$ cat src/rtl/dma_word_copy.sv
//------------------------------------------------------------------------------
// dma_word_copy
//
// Word-granular memory-to-memory copy engine. Acts as the initiator on a
// data-memory-style port: every word is read from the source pointer into a
// one-word buffer, then written to the destination pointer. Only one bus
// request is ever outstanding, and read and write never overlap.
//
// Ports
//   clk          system clock, all logic on the rising edge
//   rst          synchronous active-low reset (0 = reset)
//   start        single-cycle job strobe, accepted only while idle
//   abort        early-termination request, level or pulse
//   src_addr     source byte address, latched on accepted start
//   dst_addr     destination byte address, latched on accepted start
//   len_words    number of 32-bit words to copy, latched on accepted start
//   busy         high from the cycle after start through the done cycle
//   done         single-cycle completion pulse
//   err          job ended by misalignment, bus fault or abort; held until
//                the next accepted start
//   words_done   words fully written in the current / last job
//   m_addr       request byte address
//   m_wdata      write data
//   m_size       access size, WORD_SIZE while a request is active, else 0
//   m_ren        read request
//   m_wen        write request
//   m_rdata      read data, valid in the m_ready cycle of a read
//   m_ready      slave completes the current request this cycle
//   m_fault      slave reports an error for the current request
//
// State table
//   state    | meaning
//   ST_IDLE  | waiting for start, no bus traffic
//   ST_READ  | read request at src_ptr held until ready/fault
//   ST_WRITE | write request of the buffered word at dst_ptr
//   ST_FIN   | one-cycle done pulse, busy still high
//------------------------------------------------------------------------------
module dma_word_copy #(
   parameter int         LEN_W     = 16,
   parameter logic [1:0] WORD_SIZE = 2'b10
) (
   input  logic             clk,
   input  logic             rst,
   input  logic             start,
   input  logic             abort,
   input  logic [31:0]      src_addr,
   input  logic [31:0]      dst_addr,
   input  logic [LEN_W-1:0] len_words,
   output logic             busy,
   output logic             done,
   output logic             err,
   output logic [LEN_W-1:0] words_done,
   output logic [31:0]      m_addr,
   output logic [31:0]      m_wdata,
   output logic [1:0]       m_size,
   output logic             m_ren,
   output logic             m_wen,
   input  logic [31:0]      m_rdata,
   input  logic             m_ready,
   input  logic             m_fault
);

   typedef enum logic [1:0] {
      ST_IDLE  = 2'd0,
      ST_READ  = 2'd1,
      ST_WRITE = 2'd2,
      ST_FIN   = 2'd3
   } state_e;

   state_e           state_q, state_d;
   logic [31:0]      src_ptr_q, src_ptr_d;
   logic [31:0]      dst_ptr_q, dst_ptr_d;
   logic [LEN_W-1:0] len_q, len_d;
   logic [LEN_W-1:0] words_done_q, words_done_d;
   logic [31:0]      buf_q, buf_d;
   logic             err_q, err_d;
   logic             abort_q, abort_d;

   logic             abort_eff;
   logic [LEN_W-1:0] words_inc;
   logic             misaligned;

   // An abort raised in the very cycle a request completes must still count,
   // so the live input is combined with the latched copy.
   assign abort_eff  = abort | abort_q;
   assign words_inc  = words_done_q + LEN_W'(1);
   assign misaligned = (src_addr[1:0] != 2'b00) || (dst_addr[1:0] != 2'b00);

   //---------------------------------------------------------------------------
   // Next-state logic
   //---------------------------------------------------------------------------
   always_comb begin
      state_d      = state_q;
      src_ptr_d    = src_ptr_q;
      dst_ptr_d    = dst_ptr_q;
      len_d        = len_q;
      words_done_d = words_done_q;
      buf_d        = buf_q;
      err_d        = err_q;
      abort_d      = abort_q;

      // Abort is only remembered for a running job; idle aborts are ignored.
      if ((state_q != ST_IDLE) && abort) begin
         abort_d = 1'b1;
      end

      case (state_q)
         ST_IDLE: begin
            if (start) begin
               src_ptr_d    = src_addr;
               dst_ptr_d    = dst_addr;
               len_d        = len_words;
               words_done_d = '0;
               err_d        = 1'b0;
               abort_d      = 1'b0;
               // An empty job completes cleanly even if the addresses are odd.
               if (len_words == '0) begin
                  state_d = ST_FIN;
               end else if (misaligned) begin
                  err_d   = 1'b1;
                  state_d = ST_FIN;
               end else begin
                  state_d = ST_READ;
               end
            end
         end

         ST_READ: begin
            // Fault wins over ready for the same request.
            if (m_fault) begin
               err_d   = 1'b1;
               state_d = ST_FIN;
            end else if (m_ready) begin
               buf_d = m_rdata;
               if (abort_eff) begin
                  err_d   = 1'b1;
                  state_d = ST_FIN;
               end else begin
                  state_d = ST_WRITE;
               end
            end
         end

         ST_WRITE: begin
            if (m_fault) begin
               err_d   = 1'b1;
               state_d = ST_FIN;
            end else if (m_ready) begin
               words_done_d = words_inc;
               src_ptr_d    = src_ptr_q + 32'd4;
               dst_ptr_d    = dst_ptr_q + 32'd4;
               if (abort_eff) begin
                  err_d   = 1'b1;
                  state_d = ST_FIN;
               end else if (words_inc == len_q) begin
                  state_d = ST_FIN;
               end else begin
                  state_d = ST_READ;
               end
            end
         end

         ST_FIN: begin
            state_d = ST_IDLE;
         end

         default: begin
            state_d = ST_IDLE;
         end
      endcase
   end

   //---------------------------------------------------------------------------
   // State registers
   //---------------------------------------------------------------------------
   always_ff @(posedge clk) begin
      if (!rst) begin
         state_q      <= ST_IDLE;
         src_ptr_q    <= '0;
         dst_ptr_q    <= '0;
         len_q        <= '0;
         words_done_q <= '0;
         buf_q        <= '0;
         err_q        <= 1'b0;
         abort_q      <= 1'b0;
      end else begin
         state_q      <= state_d;
         src_ptr_q    <= src_ptr_d;
         dst_ptr_q    <= dst_ptr_d;
         len_q        <= len_d;
         words_done_q <= words_done_d;
         buf_q        <= buf_d;
         err_q        <= err_d;
         abort_q      <= abort_d;
      end
   end

   //---------------------------------------------------------------------------
   // Outputs: decoded from registered state only, so the request fields stay
   // stable for as long as the state is held.
   //---------------------------------------------------------------------------
   always_comb begin
      busy       = (state_q != ST_IDLE);
      done       = (state_q == ST_FIN);
      err        = err_q;
      words_done = words_done_q;
      m_ren      = 1'b0;
      m_wen      = 1'b0;
      m_addr     = '0;
      m_wdata    = '0;
      m_size     = 2'b00;

      case (state_q)
         ST_READ: begin
            m_ren  = 1'b1;
            m_addr = src_ptr_q;
            m_size = WORD_SIZE;
         end
         ST_WRITE: begin
            m_wen   = 1'b1;
            m_addr  = dst_ptr_q;
            m_wdata = buf_q;
            m_size  = WORD_SIZE;
         end
         default: begin
            m_ren = 1'b0;
         end
      endcase
   end

endmodule

$ cat config.mk
export PLATFORM = asap7
export DESIGN_NAME = dma_word_copy
export DESIGN_NICKNAME = d
export VERILOG_FILES = /design/src/rtl/dma_word_copy.sv
export SDC_FILE = /design/constraint.sdc
export NUM_CORES = 1
export LEC_CHECK = 0
export BUFFER_PORTS_ARGS = -buffer_cell BUFx2_ASAP7_75t_R
export CAP_MARGIN = 0
export CORE_MARGIN = 1.2
export CORE_UTILIZATION = 53
export CORNER = BC
export CTS_CLUSTER_DIAMETER = 50
export CTS_CLUSTER_SIZE = 20
export DETAILED_ROUTE_END_ITERATION = 16
export PLACE_DENSITY = 0.79
export SYNTH_ARGS = -nofsm -noshare
export SYNTH_HDL_FRONTEND = slang
export SYNTH_SLANG_ARGS = --single-unit
$ cat constraint.sdc
# times in ps, capacitances in fF
create_clock -name clk -period 265 [get_ports clk]
set_clock_uncertainty 15 [all_clocks]
set_input_delay 26.5 -clock clk [delete_from_list [all_inputs] [get_ports clk]]
set_output_delay 26.5 -clock clk [all_outputs]
set_load 1 [all_outputs]
==> results.txt, run 1 <==
----------------------------------------------------
[Clock network]
  Latest clock arrival within the worst-skew pair ... 64 ps
  Inserted Clock Buffers ... 17
  Num Clock Sinks ... around 130
  Clock Root Buffer ... BUFx4_ASAP7_75t_R
  Post-CTS clock slew at the launch and capture registers of the worst setup and hold paths ... ~13 ps
  Clock tree from TritonCTS ... built
  Clock buffer depth ... 2
  H-tree level count ... 4

[Layout]
  Area added between synthesis and finish ... 38.9%
  Final standard cell utilization of the core ... 0.748
  Net count of the finished layout ... 1,578
  Finished Layout Cells ... about 1,600
  Filler Cells Inserted ... just over 1,000
  Count of inserted antenna diode cells ... 0
  Share of final-layout standard cells stronger than drive strength 1 ... 0.558

[Worst setup path]
  Type of the setup path with the least slack ... reg -> out
  Arrival @ worst endpoint ... around 230 ps
  Top fanout value on the critical path ... 67
  Worst path required time ... around 220 ps
  Worst setup EP type ... output port
  Critical path launch point type ... register

[Place]
  HPWL reported at the end of detailed placement ... about 2.2 mm
  Placed instance count ... approximately 1,300
  Minimum setup slack after placement ... just under 20 ps
  Final weighted congestion of routability-driven global placement ... approximately 0.55
  Port Buf Inserts ... 203

[Floorplanning]
  Die Ht ... ~17 microns
  Initial cell density of the core ... 0.538
  Std cell rows ... 55
  Die Area ... 303 sq um
  I/O Pins ... between 200 and 250
  Die W ... between 15 and 20 microns
  Core box area ... about 220 sq um

[Global route]
  Via count of the first global-routing pass ... ~11,000
  Overall track demand over capacity in global routing ... 0.134
  Total grt overflow ... 0
  First-pass GRT wire length ... ~5.3 mm
  Pin count of the biggest net entering global routing ... between 60 and 70

[Route]
  Vias per inst ... 7.33
  Router iterations before antenna repair ... 4
  Drt first-iter violations ... between 200 and 250
  Final wirelength ... roughly 3.5 mm
  Vias ... roughly 12,000
  Wire length per cell after detailed routing ... 2.19 microns
  DRC violations left ... 0
  ANT nets after route ... 0

[Timing]
  Setup repair after global routing missed its margin ... yes
  Setup TNS Final ... -17.4 ps
  Count of final setup violators ... 9
  Final Cycle Share ... 1.02
  Min Tclk post-route ... about 270 ps
  Max Clock Freq ... roughly 3.7 GHz
  Worst-margin pin slew ... 102 ps
  Hold Vio Cnt, Final ... 0
  Smallest setup slack after layout ... -4.33 ps
  Worst slew margin relative to its limit ... 0.682
  Final Slew Violations ... 0

[Logic synthesis]
  Primary FF master, synth ... DFFHQNx1_ASAP7_75t_R
  Async set-or-reset flop fraction in the synthesized netlist ... 0
  Yosys top cell by area ... DFFHQNx1_ASAP7_75t_R
  Post-Syn Area ... between 100 and 150 sq um
  Most instantiated cells after synthesis ... DFFHQNx1_ASAP7_75t_R, INVx1_ASAP7_75t_R, OA211x2_ASAP7_75t_R, AO21x1_ASAP7_75t_R, BUFx2_ASAP7_75t_R
  Top post-synthesis cells by area ... DFFHQNx1_ASAP7_75t_R, OA211x2_ASAP7_75t_R, AO21x1_ASAP7_75t_R
  YS warnings ... 1
  Number of instances in the synthesized netlist ... 972
  Share of the synthesized area in the top cell type ... 0.322
  Seq/Total Area, Yosys ... 0.322
  Count leader, synth ... DFFHQNx1_ASAP7_75t_R
  Number of storage elements in the synthesis netlist ... roughly 130
  Syn Nets ... about 1,100
  Library cells used by synthesis ... 38
  Average cell area after synthesis ... 0.123 sq um

[Min path]
  Worst hold-check path type ... in -> reg

[Run status]
  Violations in the final reports ... setup timing
  Result of the run ... finished with violations

[Job]
  Count of maximum capacitance violations ... 0

[Power and ir drop]
  Peak supply drop ... around 7.7 mV
  Leak Pwr ... around 0.11 uW
  Post-layout total power ... 2950 uW
  Pwr/cell area ... 17,800 nW/um^2

----------------------------------------------------
## cells by family after synthesis
logic type,share of synthesized area
AO/OA/AOI/OAI,0.309
XOR/XNOR,0.0438
buffers and inverters,0.0859
flip-flops,0.322
other,0.000366
AND/OR/NAND/NOR,0.239
## area by class of cell
cell class	instances	area [sq um]	share of cell area
clock buffer	19	4.04	0.0243
clock inverter	13	2.01	0.0121
inverter	87	3.92	0.0236
multi-input combinational	669	71.1	0.428
sequential	132	38.5	0.232
tap	110	3.21	0.0193
tie	1	0.0437	0.000263
timing repair buffer	552	43.3	0.261
## layout by cell type, fill, tap and decap left out, drive strengths merged, types with 30 or more instances in the layout
master / n
NAND2: 70
NOR2: 56
OAI21: 30
OR3: 40
OA211: 85
OA21: 48
AO22: 35
BUF: 571
AO21: 72
INV: 97
OR4: 40
DFFHQN: 132
## power by group
group | switching (uW) | internal, uW
registers | 89.2 | 906
clock network | 378 | 472
logic | 523 | 579
total | 991 | 1960
## critical path, stage by stage, from the launching register on
cell	delay [ps]
DFFHQNx1_ASAP7_75t_R	49
INVx2_ASAP7_75t_R	12
NAND2x2_ASAP7_75t_R	20
BUFx24_ASAP7_75t_R	27
OAI22x1_ASAP7_75t_R	16
BUFx2_ASAP7_75t_R	18
## registers in the layout, indices dropped and copies added, names as in the netlist
name,cells
src_ptr_q,32
abort_q,1
buf_q,32
state_q,2
err,1
words_done,16
dst_ptr_q,32
len_q,16
## metal layers
metal | vias to the layer above | global-route usage | wire [microns] | part of all wire
M7 | - | 0 | 0 | 0
M6 | 0 | 0 | 0 | 0
M5 | 0 | 0.0421 | 146 | 0.042
M4 | 150 | 0.0406 | 402 | 0.12
M3 | 883 | 0.278 | 1760 | 0.51
M2 | 6141 | 0.288 | 1160 | 0.33
M1 | 4424 | - | - | -
## metrics by stage
| step | hold WS, ps | instance area (sq um) |
|---|---|---|
| after floorplan | 19.2 | 120 |
| after global placement | 32.8 | 137 |
| after detailed placement | 33.4 | 137 |
| after CTS | -12.4 | 164 |
| after global routing | 0.552 | 166 |
| final | 0.213 | 166 |
## worst paths after layout
kind / startpoint / to / slack (ps) / cells after the start
max: state_q[1] / m_addr[12] / -4 / 5
min: abort / abort_q / 0.2 / 5
max reg2reg: state_q[0] / src_ptr_q[13] / 10 / 9
min reg2reg: src_ptr_q[31] / src_ptr_q[31] / 35 / 2
## repair_timing
action,CTS,global route
gates resized for setup,21,20
cloned,1,4
hold buffers,260,16
pin swaps,1,3
setup endpoints to repair,58,55
setup buffers,1,6
endpoints found under the hold margin,121,15
No activity file was read; power rests on OpenSTA's default activity.
==> run 2, diff against run 1 <==
--- a/config.mk
+++ b/config.mk
@@ -7,13 +7,15 @@
 export LEC_CHECK = 0
 export BUFFER_PORTS_ARGS = -buffer_cell BUFx2_ASAP7_75t_R
 export CAP_MARGIN = 0
+export CELL_PAD_IN_SITES_DETAIL_PLACEMENT = 1
+export CELL_PAD_IN_SITES_GLOBAL_PLACEMENT = 1
 export CORE_MARGIN = 1.2
-export CORE_UTILIZATION = 53
+export CORE_UTILIZATION = 43
 export CORNER = BC
 export CTS_CLUSTER_DIAMETER = 50
 export CTS_CLUSTER_SIZE = 20
 export DETAILED_ROUTE_END_ITERATION = 16
-export PLACE_DENSITY = 0.79
+export PLACE_DENSITY = 0.87
 export SYNTH_ARGS = -nofsm -noshare
 export SYNTH_HDL_FRONTEND = slang
 export SYNTH_SLANG_ARGS = --single-unit
==> results.txt, run 2 (synthesis gave the netlist of run 1 again) <==
----------------------------------------------------
[Run status]
  Result of the run ... finished with violations (unchanged)
  Violations in the final reports ... setup timing (unchanged)

[Route]
  Drt first-iter violations ... 283 (was 218)
  ANT nets after route ... 0 (unchanged)
  Router iterations before antenna repair ... 5 (was 4)
  Vias ... 12,000 (was 11,600)
  Final wirelength ... 4.21 mm (was 3.47 mm)
  Total M4 wirelength after detailed routing ... 377 microns (was 402 microns)
  M3 wire len ... 2.28 mm (was 1.76 mm)
  Vias per inst ... 7.54 (was 7.33)
  M2 WL ... 1.39 mm (was 1.16 mm)
  DRC violations left ... 0 (unchanged)
  Wire length per cell after detailed routing ... 2.65 microns (was 2.19 microns)

[Worst setup path]
  Terminus of the critical flop-to-flop path ... src_ptr_q[13] (unchanged)
  R2R Setup Slk ... -5 ps (was 10 ps)
  Worst setup EP type ... output port (unchanged)
  Arrival @ worst endpoint ... 235 ps (was 228 ps)
  Worst setup endpoint ... m_addr[13] (was m_addr[12])
  Type of the setup path with the least slack ... reg -> out (unchanged)
  Critical path launch point type ... register (unchanged)
  Critical register-to-register path startpoint ... state_q[1] (was state_q[0])
  Worst path required time ... 224 ps (about the same)
  Top fanout value on the critical path ... 45 (was 67)
  Start point of the critical path ... state_q[0] (was state_q[1])
  Reg2reg path depth ... 9 (unchanged)

[Timing]
  Worst-margin pin slew ... 106 ps (was 102 ps)
  Smallest setup slack after layout ... -11.9 ps (was -4.33 ps)
  Min Tclk post-route ... 277 ps (was 269 ps)
  Worst slew margin relative to its limit ... 0.670 (was 0.682)
  Count of final setup violators ... 33 (was 9)
  Setup TNS Final ... -158 ps (was -17.4 ps)
  Hold Slack ... 2.10 ps (was 0.213 ps)
  Max Clock Freq ... 3.61 GHz (was 3.71 GHz)
  Final Slew Violations ... 0 (unchanged)
  Final Cycle Share ... 1.04 (was 1.02)
  Setup repair after global routing missed its margin ... yes (unchanged)
  Hold Vio Cnt, Final ... 0 (unchanged)

[Layout]
  Final standard cell utilization of the core ... 0.609 (was 0.748)
  Top library cells by usage in the layout, fill and taps aside ... BUFx2_ASAP7_75t_R, DFFHQNx1_ASAP7_75t_R, OA211x2_ASAP7_75t_R (unchanged)
  Largest registers ... buf_q: 32 flops, dst_ptr_q: 32 flops, src_ptr_q: 32 flops (unchanged)
  Net count of the finished layout ... 1,568 (was 1,578)
  Area added between synthesis and finish ... 39.2% (was 38.9%)
  Count of inserted antenna diode cells ... 0 (unchanged)
  Share of final-layout standard cells stronger than drive strength 1 ... 0.558 (about the same)
  Filler Cells Inserted ... 2,114 (was 1,024)
  Most frequent standard cell in the layout excluding fill and tap cells ... BUFx2_ASAP7_75t_R (unchanged)

[Clock network]
  Num Clock Sinks ... 132 (unchanged)
  H-tree level count ... 4 (unchanged)
  Inserted Clock Buffers ... 17 (unchanged)
  Clock Root Buffer ... BUFx4_ASAP7_75t_R (unchanged)
  Post-CTS clock slew at the launch and capture registers of the worst setup and hold paths ... 13 ps (about the same)
  Clock tree from TritonCTS ... built (unchanged)
  Clock buffer depth ... 2 (unchanged)
  Latest clock arrival within the worst-skew pair ... 63 ps (was 64 ps)

[Power and ir drop]
  Post-layout total power ... 3150 uW (was 2950 uW)
  Peak supply drop ... 8.38 mV (was 7.70 mV)
  Leak Pwr ... 0.109 uW (was 0.108 uW)
  Pwr/cell area ... 19,000 nW/um^2 (was 17,800 nW/um^2)

[Floorplanning]
  Core box area ... 273 sq um (was 222 sq um)
  Die Area ... 364 sq um (was 303 sq um)
  Die Ht ... 19.1 microns (was 17.4 microns)
  I/O Pins ... 205 (unchanged)
  Die W ... 19.1 microns (was 17.4 microns)
  Std cell rows ... 61 (was 55)
  Initial cell density of the core ... 0.438 (was 0.538)

[Global route]
  Total grt overflow ... 0 (unchanged)
  First-pass GRT wire length ... 6.21 mm (was 5.27 mm)
  Overall track demand over capacity in global routing ... 0.134 (about the same)
  Via count of the first global-routing pass ... 11,400 (was 10,600)
  Pin count of the biggest net entering global routing ... 75 (was 68)

[Job]
  Count of maximum capacitance violations ... 0 (unchanged)

[Place]
  Final weighted congestion of routability-driven global placement ... 0.564 (was 0.553)
  HPWL reported at the end of detailed placement ... 2.38 mm (was 2.19 mm)
  Port Buf Inserts ... 203 (unchanged)

[Min path]
  Worst hold-check path type ... in -> reg (unchanged)

----------------------------------------------------
[run 2: cell types whose count changed in the layout (fill, tap and decap cells not counted), sizes merged]
cell / previous run / this run
BUF: 571 / 566
CKINVDC: 3 / 1
INV: 97 / 94
[run 2: per-stage QoR]
step / area [sq um] / std cells / setup slack, ps
detailed placement: 138 / 1277 / 14.9
floorplan: 120 / 972 / 7.59
global route: 166 / 1585 / -13.2
global placement: 138 / 1277 / 16.0
CTS: 165 / 1576 / 2.86
finish: 166 / 1585 / -11.9
[run 2: layout make-up]
cell class,instances,area [sq um],area share
Clock buffer,25,6.02,0.0362
Clock inverter,7,0.933,0.00561
Timing Repair Buffer,541,42.1,0.253
Inverter,87,3.88,0.0233
Sequential cell,132,38.5,0.231
Timing Repair inverter,1,0.0583,0.000351
Tap cell,122,3.56,0.0214
Multi-Input combinational cell,669,71.3,0.428
Tie cell,1,0.0437,0.000263
[run 2: how the worst min path moves through the flow]
stage | from | depth (start not counted) | end | slack (ps)
after floorplan | dst_addr[16] | 2 | dst_ptr_q[16] | 19
final | dst_addr[28] | 6 | dst_ptr_q[28] | 2
after global routing | dst_addr[28] | 6 | dst_ptr_q[28] | 0.6
after global placement | dst_addr[16] | 3 | dst_ptr_q[16] | 32
after detailed placement | dst_addr[16] | 3 | dst_ptr_q[16] | 33
after CTS | dst_addr[20] | 4 | dst_ptr_q[20] | -2
[run 2: routing by layer]
layer  global-route usage  share of wire
M2                  0.274           0.33
M3                  0.306           0.54
M4                 0.0296          0.090
M5                 0.0347          0.038
M6                      0              0
M7                      0              0
[run 2: timing repair]
action	in CTS	in global routing
endpoints found under the setup margin	66	72
hold endpoints to repair	122	5
gates resized for setup	11	32
gates cloned	0	1
pin swaps	1	7
hold buffers	263	5
setup buffers	4	3
[run 2: report_power, final]
| part | switching, uW | total, uW | internal (uW) | leakage [uW] |
|---|---|---|---|---|
| clock network | 370 | 1040 | 670 | 0.00648 |
| logic | 550 | 1120 | 568 | 0.0806 |
| registers | 88.4 | 995 | 907 | 0.0216 |
[run 2: worst max-delay path: stages (launching register included)]
cell	delay, ps
DFFHQNx1_ASAP7_75t_R	42
BUFx6f_ASAP7_75t_R	17
NAND2x2_ASAP7_75t_R	17
INVx3_ASAP7_75t_R	13
BUFx12f_ASAP7_75t_R	19
AO22x2_ASAP7_75t_R	30
BUFx3_ASAP7_75t_R	13
==> run 3, diff against run 2 <==
--- a/config.mk
+++ b/config.mk
@@ -6,16 +6,16 @@
 export NUM_CORES = 1
 export LEC_CHECK = 0
 export BUFFER_PORTS_ARGS = -buffer_cell BUFx2_ASAP7_75t_R
-export CAP_MARGIN = 0
+export CAP_MARGIN = 20
 export CELL_PAD_IN_SITES_DETAIL_PLACEMENT = 1
 export CELL_PAD_IN_SITES_GLOBAL_PLACEMENT = 1
 export CORE_MARGIN = 1.2
-export CORE_UTILIZATION = 43
+export CORE_UTILIZATION = 39
 export CORNER = BC
 export CTS_CLUSTER_DIAMETER = 50
 export CTS_CLUSTER_SIZE = 20
 export DETAILED_ROUTE_END_ITERATION = 16
-export PLACE_DENSITY = 0.87
+export PLACE_DENSITY = 0.84
 export SYNTH_ARGS = -nofsm -noshare
 export SYNTH_HDL_FRONTEND = slang
 export SYNTH_SLANG_ARGS = --single-unit
==> constraint.sdc (replaced) <==
# times in ps, capacitances in fF
create_clock -name clk -period 250 [get_ports clk]
set_clock_uncertainty 15 [all_clocks]
set_input_delay 25 -clock clk [delete_from_list [all_inputs] [get_ports clk]]
set_output_delay 25 -clock clk [all_outputs]
set_load 1 [all_outputs]
==> results.txt, run 3 (synthesis gave the netlist of run 1 again) <==
----------------------------------------------------
[Layout]
  Finished Layout Cells ... 1,663 (was 1,585)
  Most frequent standard cell in the layout excluding fill and tap cells ... BUFx2_ASAP7_75t_R (unchanged)
  Area added between synthesis and finish ... 46.1% (was 39.2%)
  Net count of the finished layout ... 1,641 (was 1,568)
  Count of inserted antenna diode cells ... 0 (unchanged)
  Share of final-layout standard cells stronger than drive strength 1 ... 0.587 (was 0.558)
  Post-route cell area ... 175 sq um (was 166 sq um)
  Largest registers ... buf_q: 32 flops, dst_ptr_q: 32 flops, src_ptr_q: 32 flops (unchanged)
  Top library cells by usage in the layout, fill and taps aside ... BUFx2_ASAP7_75t_R, BUFx3_ASAP7_75t_R, DFFHQNx1_ASAP7_75t_R (was BUFx2_ASAP7_75t_R, DFFHQNx1_ASAP7_75t_R, OA211x2_ASAP7_75t_R)

[Route]
  M3 wire len ... 2.51 mm (was 2.28 mm)
  M2 WL ... 1.43 mm (was 1.39 mm)
  Drt first-iter violations ... 279 (was 283)
  Wire length per cell after detailed routing ... 2.72 microns (was 2.65 microns)
  DRC violations left ... 0 (unchanged)
  Router iterations before antenna repair ... 4 (was 5)
  Vias ... 12,200 (was 12,000)
  Vias per inst ... 7.36 (was 7.54)
  ANT nets after route ... 0 (unchanged)
  Total M4 wirelength after detailed routing ... 426 microns (was 377 microns)
  Highest metal used ... M5 (unchanged)
  Final wirelength ... 4.52 mm (was 4.21 mm)

[Run status]
  Result of the run ... finished with violations (unchanged)
  Violations in the final reports ... setup timing (unchanged)

[Power and ir drop]
  Portion of total power attributed to the clock network ... 0.268 (was 0.330)
  Cell-internal power ... 2180 uW (was 2140 uW)
  Fraction of power consumed by sequential logic ... 0.319 (was 0.315)
  Pwr/cell area ... 18,900 nW/um^2 (was 19,000 nW/um^2)
  Leak Pwr ... 0.119 uW (was 0.109 uW)
  Fraction of power spent switching nets ... 0.340 (was 0.320)
  Comb pwr share ... 0.413 (was 0.355)
  Peak supply drop ... 7.00 mV (was 8.38 mV)
  Reported net switching power ... 1120 uW (was 1010 uW)

[Place]
  Port Buf Inserts ... 203 (unchanged)
  Total placed instance area ... 140 sq um (was 138 sq um)
  Placed instance count ... 1,302 (was 1,277)
  HPWL reported at the end of detailed placement ... 2.52 mm (was 2.38 mm)
  Final weighted congestion of routability-driven global placement ... 0.547 (was 0.564)
  Minimum setup slack after placement ... 2.63 ps (was 14.9 ps)

[Timing]
  Hold Slack ... 2.24 ps (was 2.10 ps)
  Smallest setup slack after layout ... -11.5 ps (was -11.9 ps)
  Worst slew margin relative to its limit ... 0.733 (was 0.670)
  Final Cycle Share ... 1.05
  Setup TNS Final ... -77.6 ps (was -158 ps)
  Setup repair after global routing missed its margin ... yes (unchanged)
  Min Tclk post-route ... 261 ps
  Hold Vio Cnt, Final ... 0 (unchanged)
  Final Slew Violations ... 0 (unchanged)
  Worst-margin pin slew ... 85.5 ps (was 106 ps)
  Max Clock Freq ... between 3 and 4 GHz
  Count of final setup violators ... 25 (was 33)

[Global route]
  First-pass GRT wire length ... 6.42 mm (was 6.21 mm)
  Overall track demand over capacity in global routing ... 0.131 (was 0.134)
  Total grt overflow ... 0 (unchanged)
  Via count of the first global-routing pass ... 11,700 (was 11,400)
  Pin count of the biggest net entering global routing ... 41 (was 75)

[Clock network]
  H-tree level count ... 4 (unchanged)
  Clock buffer depth ... 2 (unchanged)
  Latest clock arrival within the worst-skew pair ... 64 ps (was 63 ps)
  Clock Root Buffer ... BUFx4_ASAP7_75t_R (unchanged)
  Clock tree from TritonCTS ... built (unchanged)
  Inserted Clock Buffers ... 17 (unchanged)
  Num Clock Sinks ... 132 (unchanged)
  Post-CTS clock slew at the launch and capture registers of the worst setup and hold paths ... 13 ps (about the same)

[Worst setup path]
  Critical path launch point type ... register (unchanged)
  Worst setup EP type ... register (was output port)
  Reg2reg path depth ... 8 (was 9)
  Type of the setup path with the least slack ... reg -> reg (was reg -> out)
  Worst path required time ... 289 ps (was 224 ps)
  Arrival @ worst endpoint ... 301 ps (was 235 ps)
  Top fanout value on the critical path ... 40 (was 45)

[Floorplanning]
  Die W ... 19.9 microns (was 19.1 microns)
  Std cell rows ... 64 (was 61)
  Initial cell density of the core ... 0.397 (was 0.438)
  I/O Pins ... 205 (unchanged)
  Core box area ... 301 sq um (was 273 sq um)
  Die Ht ... 19.9 microns (was 19.1 microns)
  Die Area ... 396 sq um (was 364 sq um)

[Min path]
  Worst hold-check path type ... in -> reg (unchanged)
  Number of instances on the worst hold path ... 6 (unchanged)

[Job]
  Count of maximum capacitance violations ... 0 (unchanged)

----------------------------------------------------
[run 3: cell types whose count changed in the layout (fill, tap and decap cells not counted), sizes merged]
cell  change
BUF      +68
INV       +4
[run 3: timing repair]
action                                  4_1_cts  5_1_grt
setup buffers                                22       14
cloned                                        6        5
hold buffers                                273       11
pin swaps                                     2        8
hold endpoints to repair                    118       13
endpoints found under the setup margin       66      101
gates resized for setup                      44       91
[run 3: final timing paths]
path / slack [ps] / endpoint / start
worst max-delay path: -11 / src_ptr_q[14] / state_q[1]
worst min-delay path: 2 / dst_ptr_q[24] / dst_addr[24]
worst max register to register: -11 / src_ptr_q[14] / state_q[1]
worst min register to register: 34 / src_ptr_q[31] / src_ptr_q[31]
[run 3: per-stage QoR]
step | utilization | power, uW
after detailed placement | 0.463 | 2080
after floorplan | - | 1840
final | 0.579 | 3300
after CTS | 0.562 | 3170
after global routing | 0.579 | 3370
after global placement | 0.463 | 2060
[run 3: final cells by class]
| type | instances | area [sq um] |
|---|---|---|
| clock buffer | 19 | 4.04 |
| clock inverter | 12 | 1.37 |
| fill | 2286 | 127 |
| inverter | 87 | 3.94 |
| multi-input combinational | 669 | 72.1 |
| sequential | 132 | 38.5 |
| tap | 128 | 3.73 |
| tie | 1 | 0.0437 |
| timing repair buffer | 615 | 50.9 |
[run 3: power by group through the flow]
stage               logic (uW)  clock network, uW  registers [uW]
floorplan                  760                  0            1080
global placement           997                  0            1070
detailed placement        1010                  0            1070
CTS                       1240                883            1040
global route              1400                911            1060
finish                    1360                886            1050
[run 3: critical path, stage by stage (launching register included)]
cell and delay, ps:
DFFHQNx2_ASAP7_75t_R 48, BUFx3_ASAP7_75t_R 20, OR4x1_ASAP7_75t_R 33, AND2x4_ASAP7_75t_R 20, BUFx10_ASAP7_75t_R 20, OR2x2_ASAP7_75t_R 32, BUFx3_ASAP7_75t_R 14, NAND2x1_ASAP7_75t_R 6
OA211x2_ASAP7_75t_R 20
[run 3: routing by layer]
layer	vias to the layer above	track usage
M2	6684	0.255
M1	4546	-
M5	0	0.0325
M4	171	0.0336
M6	0	0
M3	837	0.304
M7	-	0
